**src/rtl/lsu_pkg.sv**
```systemverilog
// Shared types for the load/store stage: op codes, memory commands,
// stage states and small op-decode helpers.
package lsu_pkg;

    typedef enum logic [3:0] {
        OP_X   = 4'd0,
        OP_LB  = 4'd1,
        OP_LBU = 4'd2,
        OP_LH  = 4'd3,
        OP_LHU = 4'd4,
        OP_LW  = 4'd5,
        OP_LWU = 4'd6,
        OP_LD  = 4'd7,
        OP_SB  = 4'd8,
        OP_SH  = 4'd9,
        OP_SW  = 4'd10,
        OP_SD  = 4'd11
    } mem_op_e;

    localparam logic [1:0] CMD_NONE  = 2'd0;
    localparam logic [1:0] CMD_READ  = 2'd1;
    localparam logic [1:0] CMD_WRITE = 2'd2;

    typedef enum logic [2:0] {
        S_IDLE,
        S_CHECK,
        S_REQ,
        S_WAIT_RD,
        S_OUT
    } state_e;

    function automatic logic is_load(input logic [3:0] op);
        return (op >= OP_LB) && (op <= OP_LD);
    endfunction

    function automatic logic is_store(input logic [3:0] op);
        return (op >= OP_SB) && (op <= OP_SD);
    endfunction

    // log2 of the access size in bytes
    function automatic logic [1:0] size_of(input logic [3:0] op);
        case (op)
            OP_LB, OP_LBU, OP_SB: return 2'd0;
            OP_LH, OP_LHU, OP_SH: return 2'd1;
            OP_LW, OP_LWU, OP_SW: return 2'd2;
            default:              return 2'd3;
        endcase
    endfunction

endpackage

```
**src/rtl/lsu_align.sv**
```systemverilog
// Byte-lane steering for the load/store stage: store shift and mask,
// load shift and extension, misalignment detection.
module lsu_align
    import lsu_pkg::*;
#(
    parameter int XLEN = 32,
    localparam int MASK_W = XLEN / 8,
    localparam int OFF_W = $clog2(MASK_W),
    localparam int IW = $clog2(XLEN)
) (
    input  logic [3:0]        op,
    input  logic [OFF_W-1:0]  offset,
    input  logic [XLEN-1:0]   rs2,
    input  logic [XLEN-1:0]   rdata,
    output logic [XLEN-1:0]   wdata,
    output logic [MASK_W-1:0] wmask,
    output logic [XLEN-1:0]   rdata_ext,
    output logic              misaligned
);

    logic [1:0]        size;
    logic [IW-1:0]     bit_off;
    logic [MASK_W-1:0] base;
    logic [XLEN-1:0]   sh;
    logic [IW-1:0]     msb_idx;
    logic              sgn;
    logic              fill;
    logic              mis;
    logic              illegal;

    assign size    = size_of(op);
    assign bit_off = {offset, 3'b000};

    always_comb begin
        base    = '1;
        msb_idx = IW'(XLEN - 1);
        unique case (size)
            2'd0: begin
                base    = MASK_W'(1);
                msb_idx = IW'(7);
            end
            2'd1: begin
                base    = MASK_W'(3);
                msb_idx = IW'(15);
            end
            2'd2: begin
                base    = MASK_W'(15);
                msb_idx = IW'(31);
            end
            default: ;
        endcase
    end

    always_comb begin
        mis = 1'b0;
        unique case (size)
            2'd1:    mis = offset[0];
            2'd2:    mis = |offset[1:0];
            2'd3:    mis = |offset;
            default: mis = 1'b0;
        endcase
    end

    // doubleword ops and LWU do not exist on a 32-bit datapath
    assign illegal = (XLEN == 32)
                   && (op == OP_LD || op == OP_SD || op == OP_LWU);
    assign misaligned = (is_load(op) || is_store(op))
                      && (mis || illegal);

    assign wdata = rs2 << bit_off;
    assign wmask = is_store(op) ? (base << offset) : '1;

    assign sh   = rdata >> bit_off;
    assign sgn  = (op == OP_LB) || (op == OP_LH) || (op == OP_LW);
    assign fill = sgn & sh[msb_idx];

    always_comb begin
        rdata_ext = '0;
        for (int i = 0; i < XLEN; i++) begin
            rdata_ext[i] = (i <= int'(msb_idx)) ? sh[i] : fill;
        end
    end

endmodule

```
**src/rtl/lsu_stage.sv**
```systemverilog
// Memory-access pipeline stage between execute and writeback with
// valid/ready handshakes and a cmd/ready/rvalid data-memory port.
module lsu_stage
    import lsu_pkg::*;
#(
    parameter int XLEN = 32,
    parameter int ADDR_W = 32,
    localparam int MASK_W = XLEN / 8
) (
    input  logic              clk,
    input  logic              rst_n,
    input  logic              in_valid,
    output logic              in_ready,
    input  logic [XLEN-1:0]   in_pc,
    input  logic [XLEN-1:0]   in_rs2,
    input  logic [XLEN-1:0]   in_alu,
    input  logic [3:0]        in_mem_op,
    input  logic [3:0]        in_wb_sel,
    output logic              out_valid,
    input  logic              out_ready,
    output logic [XLEN-1:0]   out_pc,
    output logic [XLEN-1:0]   out_alu,
    output logic [XLEN-1:0]   out_rdata,
    output logic [3:0]        out_wb_sel,
    output logic              out_exc,
    output logic [1:0]        mem_cmd,
    input  logic              mem_cmd_ready,
    output logic [ADDR_W-1:0] mem_addr,
    output logic [XLEN-1:0]   mem_wdata,
    output logic [MASK_W-1:0] mem_wmask,
    input  logic [XLEN-1:0]   mem_rdata,
    input  logic              mem_rvalid
);

    localparam int OFF_W = $clog2(MASK_W);

    state_e            state_q, state_d;
    logic [3:0]        op_q, op_d;
    logic [XLEN-1:0]   pc_q, pc_d;
    logic [XLEN-1:0]   rs2_q, rs2_d;
    logic [XLEN-1:0]   alu_q, alu_d;
    logic [3:0]        wb_sel_q, wb_sel_d;
    logic              out_valid_q, out_valid_d;
    logic [XLEN-1:0]   out_pc_q, out_pc_d;
    logic [XLEN-1:0]   out_alu_q, out_alu_d;
    logic [XLEN-1:0]   out_rdata_q, out_rdata_d;
    logic [3:0]        out_wb_sel_q, out_wb_sel_d;
    logic              out_exc_q, out_exc_d;
    logic [1:0]        mem_cmd_q, mem_cmd_d;
    logic [ADDR_W-1:0] mem_addr_q, mem_addr_d;
    logic [XLEN-1:0]   mem_wdata_q, mem_wdata_d;
    logic [MASK_W-1:0] mem_wmask_q, mem_wmask_d;

    logic [XLEN-1:0]   al_wdata;
    logic [XLEN-1:0]   al_rdata;
    logic [MASK_W-1:0] al_wmask;
    logic              al_mis;
    logic              accept;

    lsu_align #(.XLEN(XLEN)) u_align (
        .op         (op_q),
        .offset     (alu_q[OFF_W-1:0]),
        .rs2        (rs2_q),
        .rdata      (mem_rdata),
        .wdata      (al_wdata),
        .wmask      (al_wmask),
        .rdata_ext  (al_rdata),
        .misaligned (al_mis)
    );

    always_comb begin
        state_d      = state_q;
        op_d         = op_q;
        pc_d         = pc_q;
        rs2_d        = rs2_q;
        alu_d        = alu_q;
        wb_sel_d     = wb_sel_q;
        out_valid_d  = out_valid_q;
        out_pc_d     = out_pc_q;
        out_alu_d    = out_alu_q;
        out_rdata_d  = out_rdata_q;
        out_wb_sel_d = out_wb_sel_q;
        out_exc_d    = out_exc_q;
        mem_cmd_d    = mem_cmd_q;
        mem_addr_d   = mem_addr_q;
        mem_wdata_d  = mem_wdata_q;
        mem_wmask_d  = mem_wmask_q;

        in_ready = rst_n
                 && (state_q == S_IDLE || state_q == S_OUT)
                 && (!out_valid_q || out_ready);
        accept = in_valid && in_ready;

        unique case (state_q)
            S_IDLE, S_OUT: begin
                if (out_valid_q && out_ready) begin
                    out_valid_d = 1'b0;
                    state_d     = S_IDLE;
                end
                if (accept) begin
                    op_d     = in_mem_op;
                    pc_d     = in_pc;
                    rs2_d    = in_rs2;
                    alu_d    = in_alu;
                    wb_sel_d = in_wb_sel;
                    if (is_load(in_mem_op) || is_store(in_mem_op)) begin
                        state_d = S_CHECK;
                    end else begin
                        state_d      = S_OUT;
                        out_valid_d  = 1'b1;
                        out_pc_d     = in_pc;
                        out_alu_d    = in_alu;
                        out_rdata_d  = '1;
                        out_wb_sel_d = in_wb_sel;
                        out_exc_d    = 1'b0;
                    end
                end
            end
            S_CHECK: begin
                out_pc_d     = pc_q;
                out_alu_d    = alu_q;
                out_wb_sel_d = wb_sel_q;
                out_exc_d    = 1'b0;
                if (al_mis) begin
                    state_d     = S_OUT;
                    out_valid_d = 1'b1;
                    out_exc_d   = 1'b1;
                    out_rdata_d = '0;
                end else begin
                    state_d     = S_REQ;
                    mem_cmd_d   = is_store(op_q) ? CMD_WRITE : CMD_READ;
                    mem_addr_d  = {alu_q[ADDR_W-1:OFF_W], {OFF_W{1'b0}}};
                    mem_wdata_d = al_wdata;
                    mem_wmask_d = al_wmask;
                end
            end
            S_REQ: begin
                // rvalid in the accept cycle is deliberately ignored
                if (mem_cmd_ready) begin
                    mem_cmd_d = CMD_NONE;
                    if (is_store(op_q)) begin
                        state_d     = S_OUT;
                        out_valid_d = 1'b1;
                        out_rdata_d = '1;
                    end else begin
                        state_d = S_WAIT_RD;
                    end
                end
            end
            S_WAIT_RD: begin
                if (mem_rvalid) begin
                    state_d     = S_OUT;
                    out_valid_d = 1'b1;
                    out_rdata_d = al_rdata;
                end
            end
            default: state_d = S_IDLE;
        endcase
    end

    always_ff @(posedge clk or negedge rst_n) begin
        if (!rst_n) begin
            state_q      <= S_IDLE;
            op_q         <= '0;
            pc_q         <= '0;
            rs2_q        <= '0;
            alu_q        <= '0;
            wb_sel_q     <= '0;
            out_valid_q  <= 1'b0;
            out_pc_q     <= '0;
            out_alu_q    <= '0;
            out_rdata_q  <= '0;
            out_wb_sel_q <= '0;
            out_exc_q    <= 1'b0;
            mem_cmd_q    <= CMD_NONE;
            mem_addr_q   <= '0;
            mem_wdata_q  <= '0;
            mem_wmask_q  <= '0;
        end else begin
            state_q      <= state_d;
            op_q         <= op_d;
            pc_q         <= pc_d;
            rs2_q        <= rs2_d;
            alu_q        <= alu_d;
            wb_sel_q     <= wb_sel_d;
            out_valid_q  <= out_valid_d;
            out_pc_q     <= out_pc_d;
            out_alu_q    <= out_alu_d;
            out_rdata_q  <= out_rdata_d;
            out_wb_sel_q <= out_wb_sel_d;
            out_exc_q    <= out_exc_d;
            mem_cmd_q    <= mem_cmd_d;
            mem_addr_q   <= mem_addr_d;
            mem_wdata_q  <= mem_wdata_d;
            mem_wmask_q  <= mem_wmask_d;
        end
    end

    assign out_valid  = out_valid_q;
    assign out_pc     = out_pc_q;
    assign out_alu    = out_alu_q;
    assign out_rdata  = out_rdata_q;
    assign out_wb_sel = out_wb_sel_q;
    assign out_exc    = out_exc_q;
    assign mem_cmd    = mem_cmd_q;
    assign mem_addr   = mem_addr_q;
    assign mem_wdata  = mem_wdata_q;
    assign mem_wmask  = mem_wmask_q;

endmodule
```
**config.mk**
```make
export PLATFORM = ihp-sg13g2
export DESIGN_NAME = lsu_stage
export DESIGN_NICKNAME = d
export VERILOG_FILES = /design/src/rtl/lsu_pkg.sv /design/src/rtl/lsu_align.sv /design/src/rtl/lsu_stage.sv
export SDC_FILE = /design/constraint.sdc
export NUM_CORES = 1
export LEC_CHECK = 0
export BUFFER_PORTS_ARGS = -buffer_cell sg13g2_buf_4
export CAP_MARGIN = 30
export CORE_AREA = 18 18 225 228
export CTS_CLUSTER_DIAMETER = 60
export DETAILED_ROUTE_END_ITERATION = 7
export DIE_AREA = 0 0 243 246
export PLACE_DENSITY_LB_ADDON = 0.25
export SYNTH_ARGS = -nofsm -noshare
export SYNTH_HDL_FRONTEND = slang
export SYNTH_SLANG_ARGS = --single-unit
```
**constraint.sdc**
```tcl
create_clock -name clk -period 1.4 [get_ports clk]
set_clock_uncertainty 0.05 [all_clocks]
set_input_delay 0 -clock clk [delete_from_list [all_inputs] [get_ports clk]]
set_output_delay 0 -clock clk [all_outputs]
set_load 0.01 [all_outputs]
```
After elaboration in Yosys (flattened, before gate mapping)
Memories as Yosys holds them, arrays and structs flattened.
Index checks and enable logic that the tools add are counted.
{"block": "word_totals", "regBits": 277, "mem_bits_ro": 32, "inputBits": 142, "wordCells": 194, "n_memories": 1}
{"name": "(no name shown)", "depth": 16, "width": 2, "read_ports": 1, "rd_ports_with_merged_regs": 0, "write_ports": 0, "line_no": "lsu_pkg.sv:42", "text": "case (op)"}
{"block": "classes", "order_cmp": 40, "eq_ne": 21, "shift": 3, "mux": 77, "bitwise_logic": 2, "n_reduce_logical": 34}
{"operator": "$mux 32", "count": 10}
{"operator": "$pmux 32 s2", "count": 2}
{"operator": "$pmux 32 s4", "count": 1}
{"operator": "$le 5x5->1 const A", "count": 16}
{"operator": "$mux 1", "count": 42}
{"operator": "$le 4x5->1 const A", "count": 8}
{"operator": "$shl 32x5->32", "count": 1}
{"operator": "$shr 32x5->32", "count": 1}
{"operator": "$mux 3", "count": 7}
{"operator": "$le 3x5->1 const A", "count": 4}
{"operator": "$pmux 4 s2", "count": 2}
{"operator": "$ne 2x2->1 const B", "count": 7}
{"operator": "$eq 4x3->1 const B", "count": 3}
{"operator": "$mux 4", "count": 3}
{"operator": "$pmux 3 s4", "count": 1}
{"operator": "$le 2x5->1 const A", "count": 2}
{"operator": "$pmux 5 s2", "count": 1}
{"operator": "$logic_and 1x1->1", "count": 9}
{"operator": "$logic_or 1x1->1", "count": 9}
{"operator": "$reduce_and 3->1", "count": 3}
{"operator": "$ge 4x1->1 const B", "count": 2}
{"operator": "$ge 4x4->1 const B", "count": 2}
{"operator": "$le 4x3->1 const B", "count": 2}
{"operator": "$le 4x4->1 const B", "count": 2}
{"operator": "28 further kinds", "count": 37}

Logic depth before layout (Yosys ltp)
Gate-level depths: netlist of the first run.
An unclocked memory read counts as a cell.
{"block": "logic_depth", "ltp_word": 9, "depth_mapped": 11}

Hierarchy
From an unflattened synthesis of the first run, not the netlist that was laid out.
{"block": "hier_totals", "hier_cells": 1152, "area_unflattened_um2": 23653.9}
{"module": "lsu_stage", "n_inst": 1, "cells_each": 928, "area_per_inst_um2": 21306.4}
{"module": "lsu_align", "n_inst": 1, "cells_each": 224, "area_per_inst_um2": 2347.5}

Worst setup path after synthesis of the first run
Ideal clock, no wire load.
{"block": "synth_path", "path_kind": "reg-to-reg", "from": "register state_q[2]", "to": "register out_rdata_q[23] (netlist: out_rdata[23])", "setup_ns": 0.139, "arrival_time_ns": 1.148, "required_ns": 1.211, "slack_ns": 0.063, "stages_incl_launch_ff": 12, "path_buffers": 6, "synth_period_minus_slack_ns": 1.337, "cell_sequence": "dfrbpq_1 -> buf_8 -> nand2b_1 -> buf_4 -> nor2_1 -> buf_4 -> nand4_1 -> buf_2 -> nand4_1 -> buf_8 -> buf_4 -> a221oi_1"}
{"block": "synth_between", "elab_chain_len": 7, "word_cells_on_any_way": 19, "classes_between": "eq/ne: 10; mux: 1; reduce/logical: 8"}
{"item": "start: declaration", "line_no": "lsu_stage.sv:37", "text": "state_e state_q, state_d;"}
{"item": "start signal: assignment", "line_no": "lsu_stage.sv:180", "text": "state_q <= state_d;"}
{"item": "$eq 3x3->1 or $logic_not 3->1 (tied branches)", "line_no": "lsu_stage.sv:90, lsu_stage.sv:94"}
{"item": "$logic_or 1x1->1", "line_no": "lsu_stage.sv:90", "text": "&& (state_q == S_IDLE || state_q == S_OUT)"}
{"item": "$logic_and 1x1->1", "line_no": "lsu_stage.sv:90"}
{"item": "$logic_and 1x1->1", "line_no": "lsu_stage.sv:91", "text": "&& (!out_valid_q || out_ready);"}
{"item": "$logic_and 1x1->1", "line_no": "lsu_stage.sv:92", "text": "accept = in_valid && in_ready;"}
{"item": "$ne 2x2->1 (no line)"}
{"item": "$reduce_and 7->1 (no line)"}
{"item": "end signal: assignment", "line_no": "lsu_stage.sv:189", "text": "out_rdata_q <= out_rdata_d;"}
{"item": "end: declaration", "line_no": "lsu_stage.sv:46", "text": "logic [XLEN-1:0] out_rdata_q, out_rdata_d;"}
Parallel ways exist; a longest one is shown, timed or not.
A chain may end at the register's enable or synchronous reset.

Final worst setup path of the first run
{"block": "layout_path", "from": "register op_q[3]", "to": "register out_rdata_q[27] (netlist: out_rdata[27])"}
{"block": "layout_between", "elab_chain_len": 9, "word_cells_on_any_way": 37, "classes_between": "order compare: 5; eq/ne: 11; mux: 7; bitwise: 1; reduce/logical: 12; memory: 1"}
{"item": "start: declaration", "line_no": "lsu_stage.sv:38", "text": "logic [3:0] op_q, op_d;"}
{"item": "start signal: assignment", "line_no": "lsu_stage.sv:181", "text": "op_q <= op_d;"}
{"item": "$mem_v2 16x2"}
{"item": "$eq 2x1->1 or $logic_not 2->1 (tied branches)", "line_no": "lsu_align.sv:37, lsu_align.sv:56"}
{"item": "$pmux 5 s2", "line_no": "lsu_align.sv:37", "text": "unique case (size)"}
{"item": "$bmux 1 s5", "line_no": "lsu_align.sv:75", "text": "assign fill = sgn & sh[msb_idx];"}
{"item": "$mux 1 (implied by the code)", "line_no": "lsu_align.sv:75"}
{"item": "$and 1x1->1", "line_no": "lsu_align.sv:75"}
{"item": "$mux 1", "line_no": "lsu_align.sv:80", "text": "rdata_ext[i] = (i <= int'(msb_idx)) ? sh[i] : fill;"}
{"item": "$mux 32", "line_no": "lsu_stage.sv:151", "text": "if (mem_rvalid) begin"}
{"item": "$pmux 32 s4", "line_no": "lsu_stage.sv:94", "text": "unique case (state_q)"}
Parallel ways exist; a longest one is shown, timed or not. The select of a mux whose other input is x is not followed.

==> results.txt, run 1 <==
For this run, design rule violations remaining after detail routing come to 0. The static leakage power came out at 982 nW. Summed over all layers, the routed wires come to 54.4 mm.

The first global-routing pass estimated 81.5 mm of wire. The library cell with the highest instance count after synthesis is mux2_1. The utilization of the core after routing came out at 0.773. The per-instance average area after synthesis is 23.0 um^2. Measured against its own limit, the worst slew margin works out to 0.891. The first TritonRoute pass finished after 5 iterations. The yosys synthesis warning count came out at 1.

0 antenna diodes ended up in the layout. The tool flagged a number of max-cap violations equal to 0. The worst-path maximum fanout came out at 8. Dividing the detail-routed wire length by the instance count gives 33.3 um. The layout has 1,479 filler cells. The final non-filler cell total is 1,632.

The kind of launch point of the worst setup path is a register. The total number of nets in the final design is 1,766. The worst setup path is captured at a register. The number of sinks handled by clock tree synthesis came out at 277. For the pin with the worst max-slew slack, the measured transition is 0.273 ns.

Compared with the post-synthesis result, the final layout area differs by 42.2%. The clock edge transition at the registers on the reported setup and hold paths is 0.03 ns. The clock reaches the later pin of the worst-skew pair after 0.30 ns.

Summed over all failing endpoints, the final setup total negative slack is -1.45 ns. The tree is rooted in a buf_8. Among all flip-flop cells after synthesis, the most frequent one is dfrbpq_1.

The ratio of cells with drive above 1 in the final layout came out at 0.279. The via-per-instance ratio came out at about 6.1. The area of the core came out at 0.0429 mm^2. The violation count after the first detailed-routing iteration is 660.

The number of antenna violations at the first check in global routing is 0. For this floorplan the total number of well-tap instances is 0. The worst endpoint required time came out at 1.48 ns.

The number of nets with antenna violations after routing is 0. The final max-slew violation count came out at 0. The critical path goes through nand3b_1, a21o_1, nand4_1, buf_2, nand4_1, buf_4, buf_8, a221oi_1. After global routing the overflow that remains totals 0. The global router's overall resource usage came out at 0.117. Setup repair after global routing could not meet its margin everywhere.

The worst hold slack across all endpoints is about 0.022 ns. The flow ran to the end, but the final reports show violations. The final RePlAce weighted congestion is 0.566. Among the stages of the critical path, the cell type that occurs most often is nand4_1.

The worst-case IR drop observed on VDD is 32.6 mV. On the worst path, the slowest cell contributes a delay of 0.21 ns. The synthesis-stage register bit count came out at between 200 and 300.

The area fraction of the dominant cell type after synthesis is 0.582. The checks that failed: setup timing. The cell total after placement is 1,417. The critical path is of the register to register type. The worst-case setup slack after placement came out at -0.174 ns. Measured along the x axis, the die boundary spans 243 um. The number of buffer cells added on primary ports came out at between 300 and 400. The cell area after synthesis came out at 0.0233 mm^2. The power density over cell area is 1130 mW/mm^2. The worst register-to-register path ends at out_rdata[27]. The hold violation count in the final report is 0.

The cell family contributing the most delay on the critical path is simple AND/OR/NAND/NOR gates. The standard cell with the maximum stage delay on the critical path is dfrbpq_2. The full die area came out at about 0.06 mm^2. The depth of the CTS H-tree came out at 3. 315 I/O pins were placed.

The die extent in y is 246 um. The number of buffer and inverter instances along the worst setup path came out at 3. Buffers inserted during clock tree synthesis total 45.

The number of buffers on the longest clock path is 3. Detailed placement finished with a half-perimeter wire length of 39.1 mm. TritonCTS built the clock tree.

The final worst-path cycle share came out at 1.08. The register-to-register setup slack came out at -0.11 ns. Setup violations remaining at the end of the flow were counted as 31.

In this run the core area contains 55 standard-cell rows. The worst register-to-register path begins at op_q[3]. The routed layout has slightly below 10,000 vias. The sequential area share after synthesis came out at 0.582.

In this run the worst hold path is classified as primary input to asynchronous set/reset pin. The cell count after synthesis came out at 1,016. Yosys attributes the largest share of cell area to dfrbpq_1 58%, mux2_1 25%, a221oi_1 2.7%, nand2_1 2.3%, o21ai_1 2.3%.

The peak clock frequency supported by timing is 662 MHz. The time the final worst path needs with I/O delays and setup is 1.51 ns. The largest total area in the synthesized netlist belongs to dfrbpq_1. The number of global-route vias before repair came out at ~11,000. The depth of the worst register-to-register path came out at 8. The critical path arrival is 1.59 ns. The setup slack after layout is -0.111 ns. The largest net degree at the start of global routing is 9. The max-fanout violation count came out at 0.

Counting instances in the post-synthesis netlist gives the leading cell types as 318 x mux2_1, 277 x dfrbpq_1, 75 x nand2_1. The number of different library cells in the post-synthesis netlist is 30. The initial core utilization is 0.544.
placed cells by master, fill, tap and decap left out, drive strengths merged:
master and count:
a21o 12, a21oi 29, a221oi 43, a22oi 9, and2 2, and3 2, and4 1, buf 575
dfrbpq 277, dlygate4sd3 123, inv 39, mux2 318, nand2 75, nand2b 9, nand3 3, nand3b 3
nand4 5, nor2 9, nor2b 26, nor3 4, nor4 1, o21ai 58, or2 5, or3 1
tielo 2, xnor2 1
how the worst max path moves through the flow:
stage	from	to	slack [ns]	cells past startpoint
finish	op_q[3]	out_rdata[27]	-0.11	8
global route	op_q[3]	out_rdata[27]	-0.16	8
CTS	state_q[0]	out_alu[22]	-0.02	8
detailed placement	state_q[0]	out_rdata[30]	-0.17	8
global placement	state_q[0]	out_rdata[30]	-0.06	8
floorplan	state_q[2]	out_rdata[23]	0.06	11
report_power, final:
| part | internal [mW] | total (mW) | switching (mW) |
|---|---|---|---|
| logic | 7.55 | 12.7 | 5.15 |
| registers | 16.0 | 17.8 | 1.76 |
| clock network | 4.72 | 7.07 | 2.35 |
| total | 28.3 | 37.6 | 9.26 |
routing by layer:
metal / GRT usage / vias up / wire [um]
Metal3: 0.178 / 235 / 23300
Metal5: 0 / - / 0
Metal2: 0.297 / 4629 / 29600
Metal1: - / 5080 / -
Metal4: 0.00502 / 2 / 1480
flip-flops by register name, summed over array words and instances (netlist names), 3 cells and up:
register    count
state_q         3
pc_q           32
out_wb_sel      4
out_rdata      32
wb_sel_q        4
mem_addr       30
mem_wmask       4
alu_q          32
out_pc         32
out_alu        32
mem_wdata      32
op_q            4
rs2_q          32
logic make-up (layout without fill, tap and decap cells):
family                 Yosys count  count (layout)  synth area share
buffers and inverters          122             737            0.0465
AND/OR/NAND/NOR                146             146            0.0523
AO/OA/AOI/OAI                  151             151            0.0713
flip-flops                     277             277             0.582
other                            1               2          0.000311
multiplexers                   318             318             0.247
XOR/XNOR                         1               1          0.000622
area by class of cell:
type                       instances  area, um^2  share of cell area
sequential                       277       13600               0.409
multi-input combinational        616        8680               0.261
timing repair buffer             647        8620               0.260
tie                                2        14.5            0.000437
clock inverter                     4        23.6            0.000711
inverter                          35         191             0.00574
clock buffer                      51        2070              0.0625
timing repair:
action,in CTS,in global routing
pin swaps,5,35
setup endpoints to repair,151,165
setup buffers,8,32
resized for setup,14,55
endpoints found under the hold margin,193,0
hold buffers,123,0
stage by stage:
stage          power (mW)  cell area, um^2
3_5_place_dp         29.4            28500
4_1_cts              36.8            32700
5_1_grt              39.1            33200
2_1_floorplan        24.4            23300
3_3_place_gp         29.1            28500
6_report             37.6            33200
Power figures use the tool's default switching activity.
==> run 2, diff against run 1 <==
--- a/constraint.sdc
+++ b/constraint.sdc
@@ -3,3 +3,3 @@
 set_input_delay 0 -clock clk [delete_from_list [all_inputs] [get_ports clk]]
 set_output_delay 0 -clock clk [all_outputs]
-set_load 0.01 [all_outputs]
+set_load 0.05 [all_outputs]
==> run 2 against run 1 <==
Net effect:
- sequential share of layout area grew 0.17 points
- maximum frequency grew 11%
- the flow now finishes without violations
- non-clock buffer count shrank 17
==> results.txt, run 2 (synthesized netlist as in run 1, its figures left out) <==
The final worst-path cycle share is 0.969 (-0.111). The top cell types in the final layout, fill and taps aside, are 326 x buf_4, 318 x mux2_1, 270 x dfrbpq_1. The utilization of the core after routing came to 0.770 (-0.00313).

The clock root buffer is buf_8. The count of maximum capacitance violations came out at 0 (unchanged). The detailed-routed wire length on Metal4 came to 1.12 mm (-24%). The sum of negative setup slack came out at 0 ns (+1.45 ns).

The wire length of the first global-routing pass is 80.0 mm (-1.9%). The number of vias after detailed routing came out at 9,819 (-1.3%). The maximum VDD drop came out at 26.3 mV (-20%). For this design, the slowest cell found on the critical path is dlygate4sd3_1. Setup repair after global routing could not meet its margin everywhere. The worst endpoint required time came out at 1.50 ns (+0.02 ns). The cell repeated most along the worst path is buf_4.

The total wire length after detailed routing was 53.0 mm (-2.6%). The number of top-level design ports is 315 (unchanged). The die width is 243 um (unchanged). The via-per-instance ratio is 6.08 (-0.24%). The number of global-route vias before repair was 10,500 (-0.60%).

The number of antenna violations at the first check in global routing came out at 0 (unchanged). The detailed-routing wirelength on Metal2 was 28.3 mm (-4.6%). The setup slack after layout came to 0.0437 ns (+0.155 ns). In this design, the largest share of critical-path delay is due to buffers and inverters. The number of nets with antenna violations after routing was 0 (unchanged). The count of standard-cell rows is 55 (unchanged). The initial core utilization came out at 0.544 (unchanged). The library cell used most frequently in the layout, excluding fill and tap cells, is buf_4.

The cell total after placement is 1,421 (+0.28%). The critical path in this run is classified as primary input to register. Traced cell by cell, the critical path runs through dlygate4sd3_1, buf_4, nor4_1, a21oi_1, o21ai_1, nand4_1, buf_4, buf_8, a221oi_1. The number of setup violations in the final report is 0 (-100%).

The HPWL after detailed placement came out at 39.0 mm (-0.29%). The number of buffers on the longest clock path came out at 3 (unchanged). The measured slew at the worst slew-check pin is 0.262 ns (-0.0107 ns). The time the final worst path needs with I/O delays and setup is 1.36 ns (-0.155 ns). The total number of nets in the final design came out at 1,750 (-0.91%).

The worst-case setup slack after placement came out at -0.0760 ns (+0.0980 ns). The full die area is 0.0598 mm^2 (unchanged). The max-fanout violation count is 0 (unchanged). The number of buffer cells added on primary ports came out at 312 (unchanged). The die extent in y came to 246 um (unchanged).

The power density over cell area is 1230 mW/mm^2 (+8.7%). The detailed-router iteration count before antenna repair was 4 (-1). The routed wirelength normalized by instance count came to 32.8 um (-1.5%). The depth of the CTS H-tree came out at 3 (unchanged).

The tap cell instance count came out at 0 (unchanged). STA classifies the critical path startpoint as a primary input. The clock buffer count from CTS came out at 46 (+2.2%).

The number of buffer and inverter instances along the worst setup path is 4 (+1). The final routed DRC violation total is 0 (unchanged). The area added between synthesis and finish came out at 41.7%. The ratio of cells with drive above 1 in the final layout is 0.279 (about the same). The max-slew headroom at the worst pin is 0.895 (+0.00428). The delay of the slowest cell on the worst path came to 0.39 ns (+0.18 ns). TritonCTS built the clock tree.

The clock edge transition at the registers on the reported setup and hold paths is 0.02 ns (about the same). The Metal3 wirelength from detailed routing came out at 23.7 mm (+1.4%). The residual overflow from global routing came out at 0 (unchanged). The static leakage power came out at 983 nW (about the same). STA classifies the critical path endpoint as a register. The global router's overall resource usage came to 0.114 (-0.00252). The hold violation count in the final report is 0 (unchanged).

The final max-slew violation count came to 0 (unchanged). The flow ran to the end, and the final reports show no timing, DRC or antenna violations. The clock insertion delay at the later pin of the skew report came out at 0.30 ns (about the same). The final RePlAce weighted congestion is 0.563 (-0.41%). The violation count after the first detailed-routing iteration came out at 530 (-20%). The critical path arrival came out at 1.45 ns (-0.14 ns). The worst-path maximum fanout came out at 8 (unchanged). The final non-filler cell total is 1,615 (-1.0%). The worst min-delay path class is primary input to register. The largest net degree at the start of global routing came to 9 (unchanged).

The number of sinks handled by clock tree synthesis is 277 (unchanged). The area of the core came out at 0.0429 mm^2 (unchanged). The number of antenna repair diodes came to 0 (unchanged).

The peak clock frequency supported by timing is 737 MHz (+11%).
-- run 2: path summary, 6_finish.rpt --
kind                            cells after the start          start             to  slack (ns)
worst max-delay path                                9   in_mem_op[2]  out_rdata[30]        0.04
worst min-delay path                                6   mem_rdata[9]   out_rdata[9]        0.03
worst max register to register                      7      out_valid        pc_q[0]        0.05
worst min register to register                      2  mem_wdata[23]  mem_wdata[23]        0.24
max in group asynchronous                           6          rst_n      rs2_q[31]        0.17
min in group asynchronous                           2          rst_n       pc_q[20]        0.25
-- run 2: layout make-up --
class,instances,area [um^2]
sequential,277,13600
fill,1514,9860
multi-input combinational,616,8670
timing repair buffer,630,8430
clock buffer,52,2140
inverter,35,191
clock inverter,3,18.1
tie,2,14.5
-- run 2: report_power, final --
part | internal, mW | switching [mW]
logic | 7.49 | 8.16
registers | 16.0 | 1.75
clock network | 4.87 | 2.36
total | 28.4 | 12.3
-- run 2: metal layers --
metal   share of wire  up-vias  global-route usage
Metal1              -     5049                   -
Metal2           0.53     4579               0.284
Metal3           0.45      191               0.181
Metal4          0.021        0             0.00165
Metal5              0        -                   0
-- run 2: per-stage QoR --
step / hold slack (ns) / instance area [um^2] / total power, mW
after floorplan: 0.0470 / 23300 / 27.6
after global placement: 0.145 / 28600 / 32.4
after detailed placement: 0.145 / 28600 / 32.7
after CTS: 0.00741 / 32800 / 40.2
after global routing: 0.0277 / 33100 / 42.2
final: 0.0310 / 33100 / 40.7
-- run 2: worst reg2reg max path: stages (launching register included) --
cell	delay, ns
dfrbpq_1	0.19
nand2b_1	0.08
nand4_1	0.06
buf_2	0.09
buf_1	0.12
buf_2	0.17
buf_1	0.24
mux2_1	0.22
-- run 2: what timing repair did --
action,CTS,global route
setup endpoints to repair,64,185
gates resized for setup,3,42
hold endpoints to repair,196,0
hold buffers,125,0
setup buffers,2,12
pin swaps,3,18
==> run 3, diff against run 2 <==
- CORE_AREA: 18 18 225 228 -> 18 18 224 227
- CTS_BUF_LIST: unset -> sg13g2_buf_2 sg13g2_buf_4 sg13g2_buf_8
- DIE_AREA: 0 0 243 246 -> 0 0 242 245
==> run 3 against run 2 <==
Net effect:
- the run now ends with setup timing unresolved
- register-to-register slack got worse by 0.06 ns
- die area is 0.82% lower
- worst setup slack worse by 0.050 ns
- total power fell by 6.2%
- cell area fell by 2.2%
- sequential share of layout area rose by 0.91 points
- maximum frequency fell by 3.6%
- routed wire length is 0.99% lower
- largest power group unchanged
==> results.txt, run 3 (synthesized netlist as in run 1, its figures left out) <==
The cell sitting at the root of the clock tree is a buf_8. The number of antenna repair diodes came out at 0 (unchanged). The initial core utilization is 0.546 (+0.00254). The final worst-path cycle share is 1.00 (+0.0359). TritonCTS built the clock tree.

The number of setup violations in the final report is 1 (+1). The depth of the worst register-to-register path came out at 9 (+2). The tap cell instance count is 0 (unchanged). The largest net degree at the start of global routing is 9 (unchanged). The detailed-router iteration count before antenna repair is 5 (+1). The max-fanout violation count came out at 0 (unchanged).

The ratio of cells with drive above 1 in the final layout came out at 0.276 (-0.00333). The count of maximum capacitance violations is 0 (unchanged). The share of total power consumed by net switching is 0.311 (+0.00907). The maximum VDD drop is 16.7 mV (-37%). The leading cell type in the layout, fill and taps excluded is buf_4. The clock buffer count from CTS is 45 (-2.2%). The die width came to 242 um (-0.41%). The sum of negative setup slack came out at -0.00650 ns (-0.00650 ns). The HPWL after detailed placement was 39.3 mm (+0.74%). The number of global-route vias before repair came out at 10,500 (-0.26%). The fraction of power consumed by sequential logic came to 0.465 (+0.028).

The detailed-routing wirelength on Metal2 came out at 28.1 mm (-0.62%). The setup slack after layout is -0.00650 ns (-0.0502 ns). The share of power burned in the clock network came out at 0.121 (-0.057). The total wire length after detailed routing came to 52.5 mm (-0.99%). The critical path arrival was 1.48 ns (+0.03 ns). The area of the core came out at 0.0427 mm^2 (-0.47%). The Metal3 wirelength from detailed routing came to 23.3 mm (-1.3%). The full die area came out at 0.0593 mm^2 (-0.82%). The final max-slew violation count was 0 (unchanged). The power density over cell area came out at 1180 mW/mm^2 (-4.1%). The number of antenna violations at the first check in global routing is 0 (unchanged).

The final RePlAce weighted congestion is 0.570 (+1.2%). The cell internal power dissipation came out at 26.3 mW (-7.4%). The launching instance or port of the critical path is op_q[3]. The flow ran to the end, but the final reports show violations. The worst setup path is launched from a register. The hold violation count in the final report came out at 0 (unchanged). The static leakage power came out at 988 nW (+0.55%). The global router's overall resource usage came out at 0.114 (-0.000473). Setup repair after global routing could not meet its margin everywhere.

The combinational cell fraction of total power is 0.414 (+0.029). The post-route standard cell area excluding fillers is 0.0323 mm^2 (-2.2%). The checks that failed: setup timing. The routed wirelength normalized by instance count is 32.4 um (-1.3%). The time the final worst path needs with I/O delays and setup came to 1.41 ns (+0.0502 ns). The final routed DRC violation total came to 0 (unchanged). The violation count after the first detailed-routing iteration came out at 497 (-6.2%).

The number of nets with antenna violations after routing came out at 0 (unchanged). The worst setup path is of the register to register kind. The register-to-register setup slack is -0.007 ns (-0.06 ns). The worst endpoint required time came out at 1.47 ns (-0.03 ns).

STA classifies the critical path endpoint as a register. The number of buffers on the longest clock path came out at 3 (unchanged). The die extent in y came to 245 um (-0.41%). The total number of nets in the final design came out at 1,755 (+0.29%). The count of standard-cell rows is 55 (unchanged).

The clock insertion delay at the later pin of the skew report is 0.28 ns (-0.02 ns). The via-per-instance ratio is 6.02 (-0.95%). The clock edge transition at the registers on the reported setup and hold paths is 0.03 ns (about the same). The post-detailed-placement cell area came to 0.0286 mm^2 (-0.13%). The number of top-level design ports came out at 315 (unchanged). The peak clock frequency supported by timing was 711 MHz (-3.6%). The number of fillers in the final layout came out at 1,584 (+4.6%). The measured slew at the worst slew-check pin came out at 0.272 ns (+0.00988 ns). The worst register-to-register path begins at op_q[3]. The number of vias after detailed routing came to 9,756 (-0.64%).

The overall power consumption came out at 38.1 mW (-6.2%). The number of sinks handled by clock tree synthesis came out at 277 (unchanged). The combined area of the multi-input logic cells was 0.00867 mm^2 (unchanged). The area added between synthesis and finish came out at 38.6%. The detailed-routed wire length on Metal4 is 1.06 mm (-5.4%). The critical path ends at out_rdata[13]. The net switching power is 11.9 mW (-3.4%). The wire length of the first global-routing pass is 78.9 mm (-1.4%). The worst min-delay path class is primary input to register. The worst-case setup slack after placement is -0.180 ns (-0.104 ns).

The max-slew headroom at the worst pin is 0.892 (-0.00394). The worst-path maximum fanout is 8 (unchanged). The depth of the CTS H-tree is 3 (unchanged). The register area is 0.0136 mm^2 (about the same). The worst register-to-register path ends at out_rdata[13].

The number of buffer cells added on primary ports is 312 (unchanged). The residual overflow from global routing came out at 0 (unchanged). The top cell types in the final layout, fill and taps aside, are 323 x buf_4, 318 x mux2_1, 272 x dfrbpq_1.
[run 3: worst max-delay path, stage by stage (launching register included)]
cell and delay (ns):
dfrbpq_2 0.22, nand3b_1 0.10, a21o_1 0.15, nand4_1 0.05
buf_4 0.10, nand4_1 0.10, buf_2 0.12, buf_8 0.09
buf_8 0.08, a221oi_1 0.17
[run 3: metal layers]
| metal | share of wire | GRT usage |
|---|---|---|
| Metal5 | 0.00025 | 0 |
| Metal4 | 0.020 | 0.00167 |
| Metal3 | 0.44 | 0.182 |
| Metal2 | 0.53 | 0.282 |
[run 3: area by class of cell]
class                           instances  area share
Clock buffer                           50      0.0365
Clock inverter                          4    0.000898
Inverter                               35     0.00589
Tie cell                                2    0.000449
Sequential cell                       277       0.420
Timing Repair Buffer                  636       0.268
Multi-Input combinational cell        616       0.268
[run 3: how the worst min path moves through the flow]
stage	startpoint	to	slack, ns	cells after the start
floorplan	rst_n	alu_q[0]	0.05	0
global placement	in_rs2[16]	rs2_q[16]	0.14	2
detailed placement	in_rs2[16]	rs2_q[16]	0.15	2
CTS	mem_rdata[16]	out_rdata[8]	0.003	5
global route	mem_rdata[18]	out_rdata[10]	0.02	5
finish	mem_rdata[16]	out_rdata[8]	0.02	5
[run 3: stage by stage]
stage	std cells	utilization	hold slack, ns
4_1_cts	1608	0.747	0.00294
3_5_place_dp	1428	0.669	0.146
6_report	1620	0.757	0.0238
2_1_floorplan	1017	-	0.0470
5_1_grt	1620	0.757	0.0181
3_3_place_gp	1428	0.669	0.145
[run 3: timing repair]
| item | CTS | global route |
|---|---|---|
| pin swaps | 25 | 11 |
| setup buffers | 5 | 15 |
| resized for setup | 29 | 43 |
| hold endpoints to repair | 195 | 0 |
| endpoints found under the setup margin | 196 | 158 |
| hold buffers | 121 | 0 |
[run 3: power by group through the flow]
| stage | registers [mW] | clock network [mW] | logic (mW) |
|---|---|---|---|
| finish | 17.7 | 4.61 | 15.8 |
| detailed placement | 17.7 | 0 | 14.9 |
| floorplan | 20.7 | 0 | 6.89 |
| global route | 18.1 | 4.92 | 16.7 |
| CTS | 17.7 | 4.61 | 15.4 |
| global placement | 17.7 | 0 | 14.7 |
